==> src/rtl/reset_sequencer_if.sv <==
// Request inputs and staged reset outputs of the fabric reset sequencer.
// The master drives the requests and the slave drives the staged resets.
interface reset_sequencer_if #(
  parameter int NUM_STAGES = 4
);
  logic                  ext_rst_req;
  logic                  sw_rst_req;
  logic [NUM_STAGES-1:0] stage_rst_n;
  logic                  seq_done;
  logic [1:0]            state;
  logic [7:0]            rst_count;

  modport master (
    output ext_rst_req, sw_rst_req,
    input  stage_rst_n, seq_done, state, rst_count
  );

  modport slave (
    input  ext_rst_req, sw_rst_req,
    output stage_rst_n, seq_done, state, rst_count
  );
endinterface

==> src/rtl/reset_sequencer.sv <==
// Fabric reset sequencer: holds every domain in reset, then releases the
// active-low stage resets one by one, restarting on ext/sw reset requests.
module reset_sequencer #(
  parameter int NUM_STAGES  = 4,
  parameter int HOLD_CYCLES = 10,
  parameter int STAGE_GAP   = 16,
  parameter int CNT_W       = 16,
  parameter int SYNC_STAGES = 2
) (
  input logic               SYSCLK,
  input logic               SYSRESET,
  reset_sequencer_if.slave  rs
);

  localparam int IDX_W = (NUM_STAGES > 1) ? $clog2(NUM_STAGES) : 1;

  if (NUM_STAGES < 1 || HOLD_CYCLES < 1 || STAGE_GAP < 1 || SYNC_STAGES < 2 ||
      CNT_W < 1 || (HOLD_CYCLES >> CNT_W) != 0 || (STAGE_GAP >> CNT_W) != 0) begin : g_param_check
    $error("reset_sequencer: illegal parameter set");
  end

  typedef enum logic [1:0] {
    HOLD    = 2'd0,
    RELEASE = 2'd1,
    RUN     = 2'd2
  } state_t;

  function automatic logic [7:0] sat_inc8(input logic [7:0] v);
    return (v == 8'hFF) ? v : v + 8'd1;
  endfunction

  logic [SYNC_STAGES-1:0] sync_q;
  logic                   ext_s;
  logic                   ext_s_d;
  logic                   accept;
  state_t                 state_q, state_n;
  logic [CNT_W-1:0]       cnt_q, cnt_n, cnt_inc;
  logic [IDX_W-1:0]       idx_q, idx_n;
  logic [NUM_STAGES-1:0]  rst_n_q, rst_n_n;
  logic                   done_q, done_n;
  logic [7:0]             count_q, count_n;

  assign ext_s = sync_q[SYNC_STAGES-1];

  always_comb begin
    state_n = state_q;
    cnt_n   = cnt_q;
    idx_n   = idx_q;
    rst_n_n = rst_n_q;
    done_n  = done_q;
    count_n = count_q;
    cnt_inc = cnt_q + CNT_W'(1);
    // A sw pulse and an ext_s rising edge on the same edge count once.
    accept  = rs.sw_rst_req | (ext_s & ~ext_s_d);

    if (accept || ext_s) begin
      state_n = HOLD;
      cnt_n   = '0;
      idx_n   = '0;
      rst_n_n = '0;
      done_n  = 1'b0;
      if (accept) count_n = sat_inc8(count_q);
    end else begin
      case (state_q)
        HOLD: begin
          if (cnt_inc == CNT_W'(HOLD_CYCLES)) begin
            cnt_n      = '0;
            rst_n_n[0] = 1'b1;
            idx_n      = IDX_W'(1);
            if (NUM_STAGES == 1) begin
              state_n = RUN;
              done_n  = 1'b1;
            end else begin
              state_n = RELEASE;
            end
          end else begin
            cnt_n = cnt_inc;
          end
        end
        RELEASE: begin
          if (cnt_inc == CNT_W'(STAGE_GAP)) begin
            cnt_n          = '0;
            rst_n_n[idx_q] = 1'b1;
            if (idx_q == IDX_W'(NUM_STAGES - 1)) begin
              state_n = RUN;
              done_n  = 1'b1;
            end else begin
              idx_n = idx_q + IDX_W'(1);
            end
          end else begin
            cnt_n = cnt_inc;
          end
        end
        RUN:     state_n = RUN;
        default: state_n = HOLD;
      endcase
    end
  end

  always_ff @(posedge SYSCLK) begin
    if (SYSRESET) begin
      sync_q  <= '0;
      ext_s_d <= 1'b0;
      state_q <= HOLD;
      cnt_q   <= '0;
      idx_q   <= '0;
      rst_n_q <= '0;
      done_q  <= 1'b0;
      count_q <= '0;
    end else begin
      sync_q  <= {sync_q[SYNC_STAGES-2:0], rs.ext_rst_req};
      ext_s_d <= ext_s;
      state_q <= state_n;
      cnt_q   <= cnt_n;
      idx_q   <= idx_n;
      rst_n_q <= rst_n_n;
      done_q  <= done_n;
      count_q <= count_n;
    end
  end

  assign rs.stage_rst_n = rst_n_q;
  assign rs.seq_done    = done_q;
  assign rs.state       = state_q;
  assign rs.rst_count   = count_q;

endmodule

==> src/flat_wrapper.sv <==
// flat-port wrapper written by rule: the top's interface ports become plain ports
module reset_sequencer_flat 
#(
  parameter int NUM_STAGES  = 4,
  parameter int HOLD_CYCLES = 10,
  parameter int STAGE_GAP   = 16,
  parameter int CNT_W       = 16,
  parameter int SYNC_STAGES = 2
)
  (SYSCLK, SYSRESET, rs_ext_rst_req, rs_sw_rst_req, rs_stage_rst_n, rs_seq_done, rs_state, rs_rst_count);
  reset_sequencer_if #(.NUM_STAGES(NUM_STAGES)) rs_i ();
  input logic SYSCLK;
  input logic SYSRESET;
  input wire logic [$bits(rs_i.ext_rst_req)-1:0] rs_ext_rst_req;
  input wire logic [$bits(rs_i.sw_rst_req)-1:0] rs_sw_rst_req;
  output wire logic [$bits(rs_i.stage_rst_n)-1:0] rs_stage_rst_n;
  output wire logic [$bits(rs_i.seq_done)-1:0] rs_seq_done;
  output wire logic [$bits(rs_i.state)-1:0] rs_state;
  output wire logic [$bits(rs_i.rst_count)-1:0] rs_rst_count;
  assign rs_i.ext_rst_req = rs_ext_rst_req;
  assign rs_i.sw_rst_req = rs_sw_rst_req;
  assign rs_stage_rst_n = rs_i.stage_rst_n;
  assign rs_seq_done = rs_i.seq_done;
  assign rs_state = rs_i.state;
  assign rs_rst_count = rs_i.rst_count;
  reset_sequencer #(.NUM_STAGES(NUM_STAGES), .HOLD_CYCLES(HOLD_CYCLES), .STAGE_GAP(STAGE_GAP), .CNT_W(CNT_W), .SYNC_STAGES(SYNC_STAGES)) u_core (.SYSCLK(SYSCLK), .SYSRESET(SYSRESET), .rs(rs_i));
endmodule
==> config.mk <==
export PLATFORM = asap7
export DESIGN_NAME = reset_sequencer_flat
export DESIGN_NICKNAME = d
export VERILOG_FILES = /design/src/rtl/reset_sequencer_if.sv /design/src/rtl/reset_sequencer.sv /design/src/flat_wrapper.sv
export SDC_FILE = /design/constraint.sdc
export NUM_CORES = 1
export LEC_CHECK = 0
export CORE_ASPECT_RATIO = 1.4
export CORE_MARGIN = 2
export CORE_UTILIZATION = 55
export CORNER = BC
export DETAILED_ROUTE_END_ITERATION = 8
export DONT_BUFFER_PORTS = 1
export MAX_ROUTING_LAYER = M5
export PLACE_DENSITY_LB_ADDON = 0.12
export REMOVE_ABC_BUFFERS = 1
export SKIP_LAST_GASP = 1
export SLEW_MARGIN = 20
export SYNTH_ARGS = -nofsm -noshare
export SYNTH_HDL_FRONTEND = slang
export SYNTH_SLANG_ARGS = --single-unit
==> constraint.sdc <==
# times in ps, capacitances in fF
create_clock -name SYSCLK -period 290 [get_ports SYSCLK]
set_clock_uncertainty 20 [all_clocks]
set_input_delay 58 -clock SYSCLK [delete_from_list [all_inputs] [get_ports SYSCLK]]
set_output_delay 58 -clock SYSCLK [all_outputs]
set_load 1 [all_outputs]
# After elaboration in Yosys (flattened, before gate mapping)

Cells that the tools add are included.

Add/sub/neg operators: 3
Order comparisons: 2
Equality and inequality tests: 10
Muxes and demuxes: 15
Bitwise logic cells: 5
Reduce and logical (&&, ||, !) cells: 11

Operators by type and width:

| kind                  | number |
|---|---|
| $mux 16               | 2 |
| $pmux 16 s2           | 1 |
| $add 16x1->16 const B | 1 |
| $eq 16x4->1 const B   | 1 |
| $eq 16x5->1 const B   | 1 |
| $reduce_and 3->1      | 4 |
| $mux 2                | 5 |
| $add 8x1->8 const B   | 1 |
| $eq 8x8->1 const B    | 1 |
| $ne 2x1->1 const B    | 3 |
| $pmux 2 s3            | 1 |
| $eq 2x2->1 const B    | 2 |
| $or 4x4->4            | 1 |
| $pmux 2 s2            | 1 |
| $reduce_and 4->1      | 1 |
| $lt 2x3->1 const B    | 1 |
| $mux 1                | 3 |
| $add 2x1->2 const B   | 1 |
| $demux 1 s2           | 1 |
| $eq 2x1->1 const B    | 1 |
| $ge 2x1->1 const B    | 1 |
| $logic_not 2->1       | 1 |
| $ne 2x2->1 const B    | 1 |
| $not 1->1             | 2 |
| 8 further kinds       | 8 |

Bits in registers: 36
Input port bits: 4

# Depth between registers and ports, before layout

Gate-level depths: netlist (run 1).

Depth after elaboration: 7
Mapped depth: 8
Mapped depth without buffers: 6

# Worst setup path before layout (run 1)

OpenSTA, ideal clock, no wires.

Kind: reg-to-reg
Start: register u_core.cnt_q[3]
End: register u_core.idx_q[1]
Arrival time: 231.1 ps
Data required time: 262.1 ps
Slack: 31.0 ps
Cell stages (with the launch flop): 8
Buffers on the path: 1
Cells stage by stage: DFFHQNx1 OR5x2 OR3x1 BUFx6f OR3x2 AO221x2 OA211x2 AO21x2

Longest elaborated chain between the ends: 4
Elaborated cells on any way between the ends: 6

Ends and longest elaborated chain:

| item                                              | RTL line                                     | source |
|---|---|---|
| from (decl)                                       | reset_sequencer.sv:37                        | `logic [CNT_W-1:0] cnt_q, cnt_n, cnt_inc;` |
| from (signal assigned)                            | reset_sequencer.sv:114                       | `cnt_q <= cnt_n;` |
| $add 16x1->16 (*)                                 | reset_sequencer.sv:52                        | `cnt_inc = cnt_q + CNT_W'(1);` |
| $eq 16x5->1 / $eq 16x4->1 (equally long branches) | reset_sequencer.sv:81, reset_sequencer.sv:66 |  |
| $ne 2x1->1 (no source line)                       | --                                           |  |
| $reduce_and 4->1 (no source line) (*)             | --                                           |  |
| to (signal assigned)                              | reset_sequencer.sv:115                       | `idx_q <= idx_n;` |
| to (decl)                                         | reset_sequencer.sv:38                        | `logic [IDX_W-1:0] idx_q, idx_n;` |

Every way passes the cells marked *; elsewhere a longest branch is shown, timed or not.
A chain may end at the register's enable or synchronous reset.

# Final worst setup path (run 1)

Start: register u_core.cnt_q[1]
End: register u_core.idx_q[0]

The elaborated chain is that of the path after synthesis.

==> qor.yml, run 1 <==
run_status:
  outcome: "finished clean"
synth:
  synth_top_area_cell: "DFFHQNx1"
  synthesis.area_sq_um: 25.89
  synthCells: 201
  avgSynthCellArea_sq_um: 0.1288
  synth_top_area_share_pct: 40.54
  synthArstFlopShare_pct: 0
  synthTopCellsByArea: "DFFHQNx1 41%, AND3x1 6.1%, INVx1 5.1%"
  synth_warnings: 1
  ys_seq_area_share_pct: 40.54
  synth_cell_types: 31
  synth-seq-cells: 36
  synth-main-ff-cell: "DFFHQNx1"
clocking:
  cts_made_buffers: 5
  cts_root_buf: "BUFx2"
  clk_pin_slew_ps: 24
  clk_path_buf_depth: 2
  clk_latency_ps: 38
  postCtsSetupRepairBufs: 0
  clock_sinks: 36
  htreeDepth: 2
  cts_tree: "done"
setup_path:
  crit_chain: "OR5x2 -> OR3x1 -> OR3x2 -> AO221x2 -> AO21x2 -> AOI21x1"
  crit_slowest_cell: "DFFHQNx1"
  cp_top_family: "simple AND/OR/NAND/NOR gates"
  cp.required_ps: 299
  max_stage_delay_ps: 51
  arrival_ps: 274
  crit_type: "flip-flop to flip-flop"
  path_buf_inv: 0
  cp-end-kind: "flip-flop"
  path_max_fanout: 7
  start_kind: "flip-flop"
placed_design:
  numPortBuffers: 0
  place_hpwl_um: 334.2
  gp_congestion: 0.5667
die:
  dieWidth_um: 9.799
  die_area_sq_um: 118.8
  die_height_um: 12.12
  ios: 19
  num_rows: 29
  start_util_pct: 57.77
  core_sq_um: 44.82
grt:
  track_usage_pct: 5.834
  grt_pass1_wl_um: 706
  grt_start_max_net_pins: 16
  grt_pass1_vias: 1613
  grt_overflow_total: 0
routing:
  first_iter_violations: 32
  wire_per_inst_um: 1.571
  drc: 0
  ant_nets: 0
  drt_wl_total_um: 421
  viasPerCell: 6.082
  routed-via-count: 1630
  firstDrtPassIters: 4
final_layout:
  diodes: 0
  areaGrowthSynthToFinish_pct: 9.066
  drive_above_1_share_pct: 29.52
  nNetsFinal: 213
min_path:
  min_path_type: "input port to flip-flop"
sta:
  setup_violations: 0
  maxSlewViolCount: 0
  worst_pin_slew_ps: 61.26
  finalHoldViolCount: 0
  post-route-period-util_pct: 91.23
  max_freq_mhz: 3780
  relSlewSlack_pct: 80.86
  rsz0062_at_grt: "false"
  tns_ps: 0
  min_period_ps: 264.6
power:
  power_uw: 304.6
  powerDensity_nw_per_um2: 10790
  p_leak_nw: 18.05
  ir_drop_uv: 4221
flow_run:
  maxCapViolCount: 0
[final cells by class]
cell class                      count  area (sq um)
Tap cell                           58         1.691
Clock buffer                        8        0.6269
Timing Repair Buffer                9        0.7582
Fill cell                         257         16.58
Sequential cell                    36         10.50
Inverter                           30         1.312
Multi-Input combinational cell    127         13.36
[stage by stage]
stage                     setup slack [ps]  cell area, sq um  cells  util (%)  hold slack (ps)
after floorplan                      23.68             25.17    193         -            12.41
after global placement               27.58             27.47    258     61.29            12.80
after detailed placement             25.04             27.47    258     61.29            13.72
after CTS                            25.12             28.24    268     63.01            4.639
after global routing                 18.75             28.24    268     63.01            4.375
final                                25.43             28.24    268     63.01            4.616
[worst paths after layout]
kind                    start                       end  slack, ps  cells after the start
max reg2reg   u_core.cnt_q[1]           u_core.idx_q[0]         25                      6
min             rs_sw_rst_req  u_core.rs.stage_rst_n[0]          5                      2
min reg2reg  u_core.sync_q[0]          u_core.sync_q[1]         14                      1
max           u_core.cnt_q[1]           u_core.idx_q[0]         25                      6
[placed cells by master, fill, tap and decap left out, types with 2 or more instances in the layout]
| cell | instances |
|---|---|
| AND2x2 | 12 |
| AND3x1 | 18 |
| AND4x1 | 4 |
| AND5x1 | 2 |
| AO21x1 | 6 |
| AO21x2 | 2 |
| AOI21x1 | 4 |
| BUFx2 | 9 |
| BUFx3 | 7 |
| DFFHQNx1 | 36 |
| INVx1 | 30 |
| NAND2x1 | 11 |
| NOR2x1 | 5 |
| NOR3x1 | 3 |
| OA211x2 | 3 |
| OA21x2 | 4 |
| OAI21x1 | 8 |
| OR2x2 | 5 |
| OR3x1 | 13 |
| OR3x4 | 3 |
| OR4x1 | 5 |
| XNOR2x2 | 8 |
| XOR2x2 | 3 |
[layer usage]
metal / wire (um) / vias to the layer above / GRT usage [%]
M1: - / 690 / -
M3: 227 / 53 / 9.679
M6: 0 / 0 / -
M4: 33 / 17 / 2.520
M5: 14 / 0 / 1.762
M7: 0 / - / -
M2: 145 / 870 / 7.806
[power by group]
part           internal (mW)  switching, mW  total, mW  leakage (nW)
logic                0.00575        0.00758     0.0133          11.7
clock network         0.0402         0.0607      0.101         0.391
registers              0.188        0.00226      0.190          5.92
total                  0.234         0.0706      0.305          18.1
[sequential cells by signal, indices dropped and copies added (netlist names)]
signal and cells:
u_core.cnt_q 16, u_core.ext_s_d 1, u_core.sync_q 2, u_core.rs.seq_done 1, u_core.idx_q 2, u_core.rs.state 2
u_core.rs.stage_rst_n 4, u_core.rs.rst_count 8
[logic make-up (layout without fill, tap and decap cells)]
group / count (synthesis) / after routing / share of synthesized area (%)
flip-flops: 36 / 36 / 40.54
buffers and inverters: 38 / 47 / 7.883
AO/OA/AOI/OAI: 30 / 30 / 13.12
XOR/XNOR: 11 / 11 / 6.813
AND/OR/NAND/NOR: 86 / 86 / 31.64
[cell usage after synthesis (2+ instances only)]
cell type and n:
AND2x2 12, AND3x1 18, AND4x1 4, AND5x1 2, AO21x1 6, AO21x2 2
AOI21x1 4, BUFx2 6, BUFx6f 2, DFFHQNx1 36, INVx1 30, NAND2x1 11
NOR2x1 5, NOR3x1 3, OA211x2 3, OA21x2 4, OAI21x1 8, OR2x2 5
OR3x1 13, OR3x4 3, OR4x1 5, XNOR2x2 8, XOR2x2 3
[timing repair]
action,4_1_cts,5_1_grt
hold endpoints to repair,5,0
hold buffers,2,0
gates resized for setup,0,0
No activity file was read; power rests on OpenSTA's default activity.
==> run 2, diff against run 1 <==
--- a/config.mk
+++ b/config.mk
@@ -5,12 +5,15 @@
 export SDC_FILE = /design/constraint.sdc
 export NUM_CORES = 1
 export LEC_CHECK = 0
+export CELL_PAD_IN_SITES_DETAIL_PLACEMENT = 1
+export CELL_PAD_IN_SITES_GLOBAL_PLACEMENT = 1
 export CORE_ASPECT_RATIO = 1.4
 export CORE_MARGIN = 2
-export CORE_UTILIZATION = 55
+export CORE_UTILIZATION = 49
 export CORNER = BC
 export DETAILED_ROUTE_END_ITERATION = 8
 export DONT_BUFFER_PORTS = 1
+export GPL_TIMING_DRIVEN = 0
 export MAX_ROUTING_LAYER = M5
 export PLACE_DENSITY_LB_ADDON = 0.12
 export REMOVE_ABC_BUFFERS = 1
==> run 2 against run 1 <==
Effect of this change: sequential power hardly changed; die area rose by 7.6%; sequential cell count unchanged; wire length grew 11%; hold slack hardly changed; setup slack lost 18 ps; power is 5.2% higher; cell count shrank 1.1%; non-clock buffer count decreased by 7; clock-buffer cell count shrank 1; register-to-register slack lost 18 ps; fmax shrank 6.4%; critical path type unchanged; largest cell class unchanged; largest power group unchanged.
==> qor.yml, run 2 (synthesized netlist as in run 1, its figures left out) <==
routing:
  drt_wl_total_um: 468  # +11%
  viasPerCell: 6.242  # +2.6%
  wire_per_inst_um: 1.766  # +12%
  drc: 0  # unchanged
  wl_m4_um: 35  # +6.1%
  drt-m2-wl_um: 158  # +9.0%
  wl_m3_um: 259  # +14%
  routed-via-count: 1654  # +1.5%
  ant_nets: 0  # unchanged
  first_iter_violations: 16  # -50%
  firstDrtPassIters: 3  # -1
setup_path:
  setup.worst_path.end: "u_core.idx_q[0]"
  cp-startpoint: "u_core.cnt_q[0]"
  worst_r2r_path_depth: 6  # unchanged
  arrival_ps: 291  # +17 ps
  crit_type: "flip-flop to flip-flop"
  cp-end-kind: "flip-flop"
  r2r_slack_ps: 7  # -18 ps
  r2r-start: "u_core.cnt_q[0]"
  cp.required_ps: 298  # about the same
  path_max_fanout: 8  # +1
  start_kind: "flip-flop"
  timing.rr.end: "u_core.idx_q[0]"
sta:
  worst_pin_slew_ps: 125.3  # +64.08 ps
  tns_ps: 0  # unchanged
  finalHoldViolCount: 0  # unchanged
  post-route-period-util_pct: 97.45  # +6.2 points
  fin_ws_ps: 7.403  # -18.03 ps
  relSlewSlack_pct: 60.83  # -20 points
  setup_violations: 0  # unchanged
  maxSlewViolCount: 0  # unchanged
  hold_slack_ps: 4.665  # +0.04961 ps
  max_freq_mhz: 3539  # -6.4%
  rsz0062_at_grt: "false"
  min_period_ps: 282.6  # +18.03 ps
die:
  dieWidth_um: 10.14  # +3.5%
  core_sq_um: 50.62  # +13%
  ios: 19  # unchanged
  die_area_sq_um: 127.8  # +7.6%
  start_util_pct: 51.15  # -6.6 points
  die_height_um: 12.60  # +4.0%
  num_rows: 31  # +6.9%
power:
  power.share.switching_pct: 23.26  # +0.097 points
  p_int_uw: 246.0  # +5.1%
  seqPwrFrac_pct: 59.6  # -2.9 points
  p_clk_share_pct: 36.7  # +3.6 points
  combPwrFrac_pct: 3.7  # -0.7 points
  p_leak_nw: 17.29  # -4.2%
  switching_power_uw: 74.58  # +5.7%
  ir_drop_uv: 2053  # -51%
  powerDensity_nw_per_um2: 11510  # +6.7%
placed_design:
  place_hpwl_um: 368.7  # +10%
  numPortBuffers: 0  # unchanged
  gp_congestion: 0.5814  # +2.6%
  place_ws_ps: 8.159  # -16.88 ps
  place_inst: 255  # -1.2%
final_layout:
  regArea_sq_um: 10.50  # unchanged
  largest_reg_flops: 16  # unchanged
  layout_common_cells: "36 x DFFHQNx1, 30 x INVx1, 18 x AND3x1"
  multi_input_area_sq_um: 13.36  # unchanged
  layout_commonest_cell: "DFFHQNx1"
  areaGrowthSynthToFinish_pct: 7.602
  fillers: 356  # +39%
  nNetsFinal: 206  # -3.3%
  drive_above_1_share_pct: 27.09  # -2.4 points
  fin_cells: 265  # -1.1%
  final_core_util_pct: 55.04  # -8.0 points
  diodes: 0  # unchanged
  top_register: "u_core.cnt_q"
grt:
  grt_pass1_wl_um: 768  # +8.8%
  track_usage_pct: 6.023  # +0.19 points
  grt_overflow_total: 0  # unchanged
  grt_pass1_vias: 1745  # +8.2%
  grt_start_max_net_pins: 26  # +10
run_status:
  outcome: "finished clean"
clocking:
  postCtsSetupRepairBufs: 0  # unchanged
  clock_sinks: 36  # unchanged
  clk_pin_slew_ps: 25  # about the same
  cts_tree: "done"
  clk_path_buf_depth: 2  # unchanged
  htreeDepth: 2  # unchanged
  cts_resized: 0  # unchanged
  hold_buffers: 2  # unchanged
  clk_latency_ps: 39  # about the same
  cts_made_buffers: 5  # unchanged
  cts_root_buf: "BUFx2"
flow_run:
  maxCapViolCount: 0  # unchanged
min_path:
  min_path_type: "input port to flip-flop"
[run 2: cell types whose count changed in the layout (fill, tap and decap cells not counted)]
cell,delta
INVx3,+1
BUFx2,-1
BUFx12,+1
BUFx4f,-1
BUFx3,-7
[run 2: worst min path at each step]
stage                                start                       end  slack, ps  cells after the start
after floorplan           u_core.sync_q[0]          u_core.sync_q[1]         12                      1
after global placement    u_core.sync_q[0]          u_core.sync_q[1]         13                      1
after detailed placement  u_core.sync_q[0]          u_core.sync_q[1]         14                      1
after CTS                    rs_sw_rst_req  u_core.rs.stage_rst_n[0]          4                      2
after global routing         rs_sw_rst_req  u_core.rs.stage_rst_n[0]          2                      2
final                        rs_sw_rst_req  u_core.rs.stage_rst_n[0]          5                      2
[run 2: final cells by class]
| class | instances | share of cell area [%] |
|---|---|---|
| well taps | 62 | 6.489 |
| inverters | 30 | 4.710 |
| multi-input cells | 127 | 47.93 |
| flip-flops and latches | 36 | 37.68 |
| clock inverters | 1 | 0.2616 |
| clock buffers | 7 | 2.407 |
| repair buffers | 2 | 0.5233 |
[run 2: critical path, cell delays in order (launching register included)]
cell	delay (ps)
DFFHQNx1	59
OR5x2	51
OR3x1	39
OR3x2	34
AO221x2	31
AO21x2	25
AOI21x1	10
[run 2: through the flow]
stage | cell area, sq um | power (mW)
after floorplan | 25.17 | 0.2080
after global placement | 26.97 | 0.2093
after detailed placement | 26.97 | 0.2098
after CTS | 27.86 | 0.3215
after global routing | 27.86 | 0.3279
final | 27.86 | 0.3206
[run 2: power by group through the flow]
stage | sequential, mW | combinational, mW | clock [mW]
6_report | 0.191 | 0.0119 | 0.118
2_1_floorplan | 0.198 | 0.00971 | 0
3_3_place_gp | 0.199 | 0.0108 | 0
3_5_place_dp | 0.199 | 0.0111 | 0
4_1_cts | 0.191 | 0.0122 | 0.118
5_1_grt | 0.191 | 0.0126 | 0.124
[run 2: metal layers]
layer / track usage, % / part of all wire (%)
M7: - / 0
M6: - / 0
M5: 1.551 / 3.2
M4: 2.550 / 7.5
M3: 10.62 / 55
M2: 7.493 / 34
